==> config.mk <==
export PLATFORM = asap7
export DESIGN_NAME = demultiplexer_1_to_n_stream
export DESIGN_NICKNAME = d
export VERILOG_FILES = /design/src/rtl/demux_pkg.sv /design/src/rtl/demux_rr_pointer.sv /design/src/rtl/demultiplexer_1_to_n_stream.sv
export SDC_FILE = /design/constraint.sdc
export NUM_CORES = 1
export LEC_CHECK = 0
export BUFFER_PORTS_ARGS = -buffer_cell BUFx4_ASAP7_75t_R
export CELL_PAD_IN_SITES_DETAIL_PLACEMENT = 2
export CELL_PAD_IN_SITES_GLOBAL_PLACEMENT = 2
export CORE_MARGIN = 2.5
export CORE_UTILIZATION = 36
export CORNER = BC
export DETAILED_ROUTE_END_ITERATION = 8
export HOLD_SLACK_MARGIN = 5.0
export PLACE_DENSITY = 0.9
export SLEW_MARGIN = 20
export SYNTH_ARGS = -nofsm -noshare
export SYNTH_HDL_FRONTEND = slang
export SYNTH_SLANG_ARGS = --single-unit
==> constraint.sdc <==
# times in ps, capacitances in fF
create_clock -name clk -period 590 [get_ports clk]
set_input_delay 29.5 -clock clk [delete_from_list [all_inputs] [get_ports clk]]
set_output_delay 29.5 -clock clk [all_outputs]
set_load 3 [all_outputs]
==> src/rtl/demux_pkg.sv <==
// demux_pkg: shared types for the 1-to-N stream demultiplexer.
// Imported by demultiplexer_1_to_n_stream.
package demux_pkg;

    typedef enum logic {
        MODE_SELECT = 1'b0,
        MODE_RR     = 1'b1
    } demux_mode_e;

    typedef enum logic {
        ST_EMPTY = 1'b0,
        ST_FULL  = 1'b1
    } demux_state_e;

endpackage

==> src/rtl/demux_rr_pointer.sv <==
// demux_rr_pointer: modulo-N wrap counter used as the round-robin
// destination pointer of the stream demultiplexer.
module demux_rr_pointer #(
    parameter  int N = 4,
    localparam int W = $clog2(N)
) (
    input  logic         clk,
    input  logic         reset,
    input  logic         adv,
    output logic [W-1:0] ptr
);

    always_ff @(posedge clk) begin
        if (reset) begin
            ptr <= '0;
        end else if (adv) begin
            ptr <= (ptr == W'(N - 1)) ? '0 : ptr + W'(1);
        end
    end

endmodule

==> src/rtl/demultiplexer_1_to_n_stream.sv <==
// demultiplexer_1_to_n_stream: registered 1-to-N valid/ready demux.
// Round-robin destination mode is compiled in by DEMUX_ROUND_ROBIN_EN.
module demultiplexer_1_to_n_stream
    import demux_pkg::*;
#(
    parameter  int DATA_W = 8,
    parameter  int N_OUT  = 4,
    localparam int SEL_W  = $clog2(N_OUT)
) (
    input  logic                    clk,
    input  logic                    reset,
    input  logic [DATA_W-1:0]       in_data,
    input  logic                    in_valid,
    output logic                    in_ready,
    input  logic [SEL_W-1:0]        select_lines,
    input  logic                    mode,
    output logic [N_OUT*DATA_W-1:0] out_data,
    output logic [N_OUT-1:0]        out_valid,
    input  logic [N_OUT-1:0]        out_ready,
    output logic [SEL_W-1:0]        cur_channel,
    output logic                    sel_err
);

    demux_state_e      state;
    logic [DATA_W-1:0] hold_data;
    logic [SEL_W-1:0]  hold_ch;
    logic              full;
    logic              acc;
    logic              drn;
    logic              bad;
    logic              load;
    logic [SEL_W-1:0]  dest;

    demux_state_e             nxt_state;
    logic [DATA_W-1:0]        nxt_data;
    logic [SEL_W-1:0]         nxt_ch;
    logic [N_OUT-1:0]         nxt_valid;
    logic [N_OUT*DATA_W-1:0]  nxt_lanes;

    assign full     = (state == ST_FULL);
    assign in_ready = !reset && (!full || out_ready[hold_ch]);
    assign acc      = in_valid && in_ready;
    assign drn      = full && out_ready[hold_ch];

`ifdef DEMUX_ROUND_ROBIN_EN
    logic [SEL_W-1:0] rr_ptr;
    logic             rr_sel;

    assign rr_sel = (demux_mode_e'(mode) == MODE_RR);

    demux_rr_pointer #(
        .N(N_OUT)
    ) u_rr_pointer (
        .clk  (clk),
        .reset(reset),
        .adv  (acc && rr_sel),
        .ptr  (rr_ptr)
    );

    assign dest = rr_sel ? rr_ptr : select_lines;
`else
    logic unused_mode;

    assign unused_mode = mode;
    assign dest        = select_lines;
`endif

    // Only reachable when N_OUT is not a power of two.
    assign bad  = (32'(dest) >= 32'(N_OUT));
    assign load = acc && !bad;

    always_comb begin
        nxt_state = state;
        nxt_data  = hold_data;
        nxt_ch    = hold_ch;
        unique case (state)
            ST_EMPTY: begin
                if (load) begin
                    nxt_state = ST_FULL;
                    nxt_data  = in_data;
                    nxt_ch    = dest;
                end
            end
            ST_FULL: begin
                if (load) begin
                    nxt_data = in_data;
                    nxt_ch   = dest;
                end else if (drn) begin
                    nxt_state = ST_EMPTY;
                end
            end
            default: nxt_state = ST_EMPTY;
        endcase
    end

    // Lanes other than the held channel are forced to zero.
    always_comb begin
        nxt_valid = '0;
        nxt_lanes = '0;
        for (int k = 0; k < N_OUT; k++) begin
            if (nxt_state == ST_FULL && nxt_ch == SEL_W'(k)) begin
                nxt_valid[k]                   = 1'b1;
                nxt_lanes[k*DATA_W +: DATA_W]  = nxt_data;
            end
        end
    end

    always_ff @(posedge clk) begin
        if (reset) begin
            state       <= ST_EMPTY;
            hold_data   <= '0;
            hold_ch     <= '0;
            out_valid   <= '0;
            out_data    <= '0;
            cur_channel <= '0;
            sel_err     <= 1'b0;
        end else begin
            state       <= nxt_state;
            hold_data   <= nxt_data;
            hold_ch     <= nxt_ch;
            out_valid   <= nxt_valid;
            out_data    <= nxt_lanes;
            cur_channel <= (nxt_state == ST_FULL) ? nxt_ch : '0;
            sel_err     <= acc && bad;
        end
    end

endmodule

[Word level (Yosys, flattened, before mapping)]
Cells that the tools add are included.
Storage, ports and cells
  register bits: 49
  latch bits: 0
  RAM bits: 0
  bits in read-only memories: 0
  input port bits: 18
  output and inout bits: 40
  memories: 0
Cells by class
  $add $sub $neg: 0
  multiply operators: 0
  div/mod/pow operators: 0
  order comparisons: 1
  equal/unequal tests: 3
  shift-type cells: 0
  muxes and demuxes: 12
  bitwise operators: 6
  reductions and logical operators: 16
Operators by type and width (count)
  2-bit OR reduction: 5
  1-bit two-way mux: 8
  8-bit two-way mux: 1
  1-bit logical AND: 7
  1-bit inverter: 6
  2-bit equality test, second input constant: 2
  2-bit by 3-bit < comparator with 1-bit output, second input constant: 1
  1-bit binary-select mux with 2-bit select: 1
  2-bit by 1-bit equality test with 1-bit output, second input constant: 1
  1-bit zero test: 2
  2-bit zero test: 1
  2-bit two-way mux: 1
  1-bit one-hot mux with 2 select lines: 1
  1-bit logical OR: 1

[Logic depth before layout (Yosys ltp)]
Gate-level depths: netlist of the first run.
  depth in word-level cells: 10
  mapped depth: 8
  gate-level depth less buffers: 5

[Least setup slack after synthesis of the first run]
OpenSTA, ideal clock, no wires.
  path kind: register to register
  from: register hold_ch[0]
  to: register out_data[0]
  library setup time: 10.1 ps
  arrival time: 199.5 ps
  required time: 579.9 ps
  setup slack: 380.4 ps
  stages on the path, launching flop included: 8
  cells stage by stage: DFFHQNx1 BUFx6f AND2x4 AOI211x1 AOI211x1 OA211x2 BUFx6f OA211x2
On the way
  word-level cells in the longest chain between the ends: 10
Ends and longest elaborated chain
  start, declared: line demultiplexer_1_to_n_stream.sv:26  | logic [SEL_W-1:0] hold_ch;
  start signal, assigned: line demultiplexer_1_to_n_stream.sv:120  | hold_ch <= nxt_ch;
  1-bit binary-select mux with 2-bit select: line demultiplexer_1_to_n_stream.sv:41, demultiplexer_1_to_n_stream.sv:43
  1-bit two-way mux (not written as such): line demultiplexer_1_to_n_stream.sv:41, demultiplexer_1_to_n_stream.sv:43
  1-bit logical OR: line demultiplexer_1_to_n_stream.sv:41  | assign in_ready = !reset && (!full || out_ready[hold_ch]);
  1-bit logical AND: line demultiplexer_1_to_n_stream.sv:41
  1-bit logical AND: line demultiplexer_1_to_n_stream.sv:42  | assign acc = in_valid && in_ready;
  1-bit two-way mux (tied with other cells): line demultiplexer_1_to_n_stream.sv:85  | if (load) begin
  1-bit one-hot mux with 2 select lines / 2-bit zero test (equally long branches): line demultiplexer_1_to_n_stream.sv:76, demultiplexer_1_to_n_stream.sv:101
  1-bit logical AND: line demultiplexer_1_to_n_stream.sv:101  | if (nxt_state == ST_FULL && nxt_ch == SEL_W'(k)) begin
  1-bit inverter (no source line)
  2-bit OR reduction (no source line)
  end signal, assigned: line demultiplexer_1_to_n_stream.sv:122  | out_data <= nxt_lanes;
  end, declared: line demultiplexer_1_to_n_stream.sv:17  | output logic [N_OUT*DATA_W-1:0] out_data,
Parallel ways exist; a longest one is shown, timed or not. The select of a mux whose other input is x is not followed.
A chain may end at the register's enable or synchronous reset.

[Final worst setup path of the first run]
  from: register hold_ch[0]
  to: output port in_ready
On the way
  word-level cells in the longest chain between the ends: 4
Ends and longest elaborated chain
  1-bit binary-select mux with 2-bit select: line demultiplexer_1_to_n_stream.sv:41
  1-bit two-way mux (not written as such): line demultiplexer_1_to_n_stream.sv:41
  1-bit logical OR: line demultiplexer_1_to_n_stream.sv:41
  1-bit logical AND: line demultiplexer_1_to_n_stream.sv:41
  end, declared: line demultiplexer_1_to_n_stream.sv:14  | output logic in_ready,
No other way between the ends. The select of a mux whose other input is x is not followed.

==> run metrics, run 1 <==
sequential share of the synthesized area 0.516; Total Wirelength around 650 um; FF+latch count, synth 49; CTS tree built; Combinational Power Share 0.163; CTS resizes 0; RSZ-0062 raised after global routing no; M2 WL between 200 and 250 um; Die Y 13.8 um; Finished Cell Area 35.1 sq um; Core Box Area 72.8 sq um; worst-margin pin slew 90.6 ps; DR WL M3 313 um; drt wl/cell 2.04 um; sequential share of power 0.574; Hold Path Class primary input to register; H-Tree Depth 2; Sw Pwr around 0.000065 W; Antenna Nets Post-Route 0; clk sinks 49; clock power share 0.263; GR Overflow Total 0; worst path required time 561 ps; Switching Fraction 0.278; Synth Cell Area 27.7 sq um; Skew-Pair Late Insertion Delay 43 ps; Num CTS Buffers 5; IO Pins 58; clk buf depth 2; row count 31; Pint about 0.00017 W; final setup TNS 0 ps; Starting Density 0.380; GR Util All Layers 0.0411; Leak Pwr 21.3 nW; Distinct cells, synth 24; Worst Path Arrival 213 ps; critical path class register to output port; Final HPWL DP 516 um; wire length on M4 71 um; crit path launch type register; Achievable Freq 4130 MHz; vias in the first global route 1925; GPL Wtd Cong 0.506; status finished, final reports clean; Clock Skew 5.44 ps; pre-CTS setup slack 353 ps; first-pass GRT wire length slightly below 1000 um; final setup violation count 0; Slowest-stage cell, CP DFFHQNx1; area post-placement 34.1 sq um; Die X roughly 14 um; crit-path max FO 7; DR vias/cell between 6 and 7; Antenna Cells 0; Max IR drop VDD 1.27 mV; DR iter-0 viols 41; Power per Cell Area 6710 nW/um^2; syn_nets around 220; Slew Limit Headroom 0.717; worst-path cell chain INVx2 -> AOI211x1 -> AO21x1 -> NOR2x1 -> BUFx4; die area 190 sq um; Hold Fails Final Rpt 0; Syn Inst Count 199; Slew Limit Fails 0; largest net degree at the start of global routing 28; crit path time final 242 ps; Crit. End Element output port; Layout area overhead 26.7%; # port buffers between 50 and 60; slowest stage delay, CP 60 ps; final worst path period share 0.411; Worst-path clk slew 35 ps; Post-Syn Area per Cell 0.139 sq um; Layout Nets 272; maxcap violations 0; clock root buffer BUFx2; worst setup margin 348 ps; share of cells above drive strength 1 0.435; YS warnings 1; first-pass detailed-route iteration total 4; routed via count 1946; DRC Markers 0
-- kinds of logic after synthesis --
kind of cell | after synthesis | synth area share
other cells | 1 | 0.00158
buf+inv | 61 | 0.115
simple gates | 31 | 0.104
flops | 49 | 0.516
compound gates | 57 | 0.263
-- through the flow --
stage / total power (W) / hold slack [ps] / std cells / util
2_1_floorplan: 0.000165 / 24.8 / 199 / -
3_3_place_gp: 0.000178 / 45.3 / 306 / 0.469
3_5_place_dp: 0.000178 / 45.4 / 306 / 0.469
4_1_cts: 0.000236 / 5.72 / 315 / 0.480
5_1_grt: 0.000242 / 5.01 / 317 / 0.482
6_report: 0.000235 / 7.99 / 317 / 0.482
-- flip-flops by register name (all words and copies together), names as in the netlist --
| register | flops |
|---|---|
| out_valid | 4 |
| hold_data | 8 |
| full | 1 |
| cur_channel | 2 |
| out_data | 32 |
| hold_ch | 2 |
-- worst max-delay path: cells and delay by family, from the launching register on --
kind / cells / cell delay [ps]
compound gates: 2 / 57
buf+inv: 2 / 44
flops: 1 / 60
simple gates: 1 / 8
-- what timing repair did --
action / in CTS / in global routing
endpoints found under the hold margin: 1 / 3
setup buffers: 0 / 0
hold buffers: 1 / 2
-- Yosys cell counts, drive strengths merged --
cell / n / area [sq um]
AO221: 2 / 0.292
AO211: 4 / 0.933
BUF: 10 / 0.948
AO21: 1 / 0.0875
OR2: 1 / 0.0875
DFFHQN: 49 / 14.3
NAND3: 1 / 0.160
OA211: 20 / 2.33
NAND2: 7 / 0.612
AO32: 16 / 1.87
AND4: 2 / 0.204
OAI21: 1 / 0.117
INV: 51 / 2.25
AND2: 12 / 1.11
OR3: 1 / 0.0875
OA21: 7 / 0.714
AND3: 3 / 0.262
AOI211: 4 / 0.700
AOI21: 2 / 0.233
NOR2: 4 / 0.350
TIELO: 1 / 0.0437
-- power groups by stage --
stage	registers, W	logic, W	clock network (W)
3_5_place_dp	0.000140	0.0000382	0
5_1_grt	0.000136	0.0000404	0.0000657
4_1_cts	0.000135	0.0000386	0.0000627
2_1_floorplan	0.000139	0.0000261	0
3_3_place_gp	0.000140	0.0000377	0
6_report	0.000135	0.0000383	0.0000618
-- area by class of cell --
cell class	count	area, sq um
tap	62	1.81
clock inverter	2	0.219
tie	1	0.0437
sequential	49	14.3
clock buffer	6	0.481
inverter	51	2.25
multi-input combinational	88	10.1
fill	474	37.7
timing repair buffer	58	5.83
-- routing by layer --
metal	share of wire	vias up	global-route usage
M1	-	773	-
M2	0.36	1043	0.0757
M3	0.48	99	0.0827
M4	0.11	31	0.0257
M5	0.045	0	0.0169
M6	0	0	0
M7	0	-	0
-- layout by cell type (no fill, tap or decap), drive strengths merged, types with 2 or more instances in the layout --
cell / count
NOR2: 4
AO211: 4
OA21: 7
AND2: 12
INV: 53
AOI211: 4
OA211: 20
AOI21: 2
AO221: 2
BUF: 64
AO32: 16
DFFHQN: 49
NAND2: 7
AND4: 2
AND3: 3
-- worst paths after layout --
kind	to	slack, ps	startpoint	cells past startpoint
min reg2reg	out_data[31]	44	hold_data[7]	2
max	in_ready	348	hold_ch[0]	5
max reg2reg	out_data[5]	355	hold_ch[0]	5
min	out_data[24]	8	in_data[0]	2
(Power assumes the default switching activity.)
==> inputs of run 2 (changes only) <==
CORE_UTILIZATION = 30   (was 36)
PLACE_DENSITY = 0.81   (was 0.9)
clock period = 220 ps   (was 590 ps; I/O delays follow)
==> run 2 against run 1 <==
Against the previous run: clock power increased to 2.5 times the previous value; non-clock buffer count increased by 31; critical path depth unchanged; sequential power increased to 2.7 times the previous value; clock-buffer cell count increased by 1; worst hold slack got worse by 1.2 ps; utilization decreased by 5.3 points; sequential share of layout area decreased by 2.8 points; first-iteration DRC count increased by 32%; register-to-register slack got worse by 340 ps; combinational power increased to 3.1 times the previous value; via count increased by 4.4%.
==> run metrics, run 2 (synthesized netlist as in run 1, its figures left out) <==
routed via count slightly above 2000; Die Y between 10 and 15 um; Layout Nets 303; GPL Wtd Cong roughly 0.5; buffer count from post-CTS setup fixing 0; Leak Pwr 23.0 nW; GR Overflow Total 0; crit path time final 208 ps; Max IR drop VDD 4.25 mV; maxcap violations 0; Total Wirelength 683 um; final setup violation count 0; first-pass detailed-route iteration total 4; row count 34; Slew Limit Fails 0; CP Launch Point hold_ch[0]; CTS resizes 0; Die X 14.6 um; Clock Skew 4.04 ps; Hold Path Class primary input to register; critical path class register to output port; Starting Density 0.315; critical path endpoint in_ready; first-pass GRT wire length 1060 um; IO Pins slightly below 60; Crit. End Element output port; reg2reg setup slack 18 ps; # port buffers 55; M2 WL 265 um; Final HPWL DP 525 um; GR Util All Layers 0.0394; Worst-path clk slew 32 ps; most frequent cells in the layout BUFx4 (55), INVx1 (50), DFFHQNx1 (49), BUFx2 (35), OA211x2 (20); CTS tree built; worst path required time 209 ps; Worst Path Arrival 197 ps; Power per Cell Area 16900 nW/um^2; DR vias/cell 5.74; clk buf depth 2; clock root buffer BUFx2; wire length on M4 approximately 83 um; die area 213 sq um; Antenna Cells 0; vias in the first global route 2014; Finished Cell Area 37.6 sq um; Skew-Pair Late Insertion Delay 41 ps; capturing point of the worst reg2reg path out_data[18]; Hold Fails Final Rpt 0; H-Tree Depth 2; Layout area overhead 35.9%; DR iter-0 viols 54; area post-placement 34.9 sq um; status finished, final reports clean; RSZ-0062 raised after global routing no; Antenna Nets Post-Route 0; reg2reg path depth 5; final setup TNS 0 ps; Core Box Area 87.7 sq um; Slew Limit Headroom 0.771; commonest non-fill, non-tap cell in the layout BUFx4; share of cells above drive strength 1 0.497; Num CTS Buffers 5; biggest regs out_data: 32 flops, hold_data: 8 flops, out_valid: 4 flops; clk sinks 49; worst reg2reg startpoint hold_ch[0]; final worst path period share 0.945; crit-path max FO 6; Largest register FFs 32; worst-margin pin slew 73.3 ps; crit path launch type register; DRC Markers 0; DR WL M3 just over 300 um; total power about 0.00063 W; drt wl/cell 1.93 um; Top reg by flops out_data; Achievable Freq 4810 MHz; largest net degree at the start of global routing 18
-- run 2: worst max-delay path: stages, from the launching register on --
cell      delay (ps)
DFFHQNx1          51
INVx2             20
AOI211x1          29
AO21x1            26
NOR2x1             8
BUFx4             20
-- run 2: layout make-up --
class	instances	area, sq um
multi-input combinational	88	10.1
fill	578	50.1
clock buffer	7	0.554
sequential	49	14.3
timing repair buffer	89	8.28
tie	1	0.0437
inverter	51	2.25
clock inverter	1	0.0729
tap	68	1.98
-- run 2: repair_timing --
item                       in CTS  in global routing
hold buffers                   23                  6
hold endpoints to repair       41                 11
setup endpoints to repair       0                  2
-- run 2: metal layers --
metal	GRT usage	share of wire	up-vias
M7	0	0	-
M6	0	0	0
M5	0.0109	0.040	0
M4	0.0282	0.12	26
M3	0.0725	0.45	110
M2	0.0813	0.39	1060
M1	-	-	835
-- run 2: how the worst min path moves through the flow --
stage	start	end	depth (start not counted)
6_report	in_data[2]	out_data[2]	3
5_1_grt	in_data[1]	out_data[17]	3
3_3_place_gp	reset	hold_ch[1]	2
2_1_floorplan	reset	hold_ch[1]	1
3_5_place_dp	reset	hold_ch[1]	2
4_1_cts	in_valid	full	3
-- run 2: report_power, final --
part           total, W  internal (W)  switching, W  leakage [nW]
combinational  0.000117     0.0000603     0.0000567          14.6
clock          0.000156     0.0000503      0.000106         0.397
sequential     0.000362      0.000355    0.00000713          8.03
total          0.000635      0.000465      0.000169          23.0
-- run 2: through the flow --
| step | util | std cells | hold WS (ps) | setup slack, ps |
|---|---|---|---|---|
| 2_1_floorplan | - | 199 | 6.26 | 10.4 |
| 6_report | 0.429 | 354 | 6.80 | 12.2 |
| 5_1_grt | 0.429 | 354 | 5.22 | 0.132 |
| 3_5_place_dp | 0.397 | 317 | 27.6 | 7.61 |
| 4_1_cts | 0.424 | 348 | 5.58 | 10.0 |
| 3_3_place_gp | 0.397 | 317 | 27.6 | 12.4 |
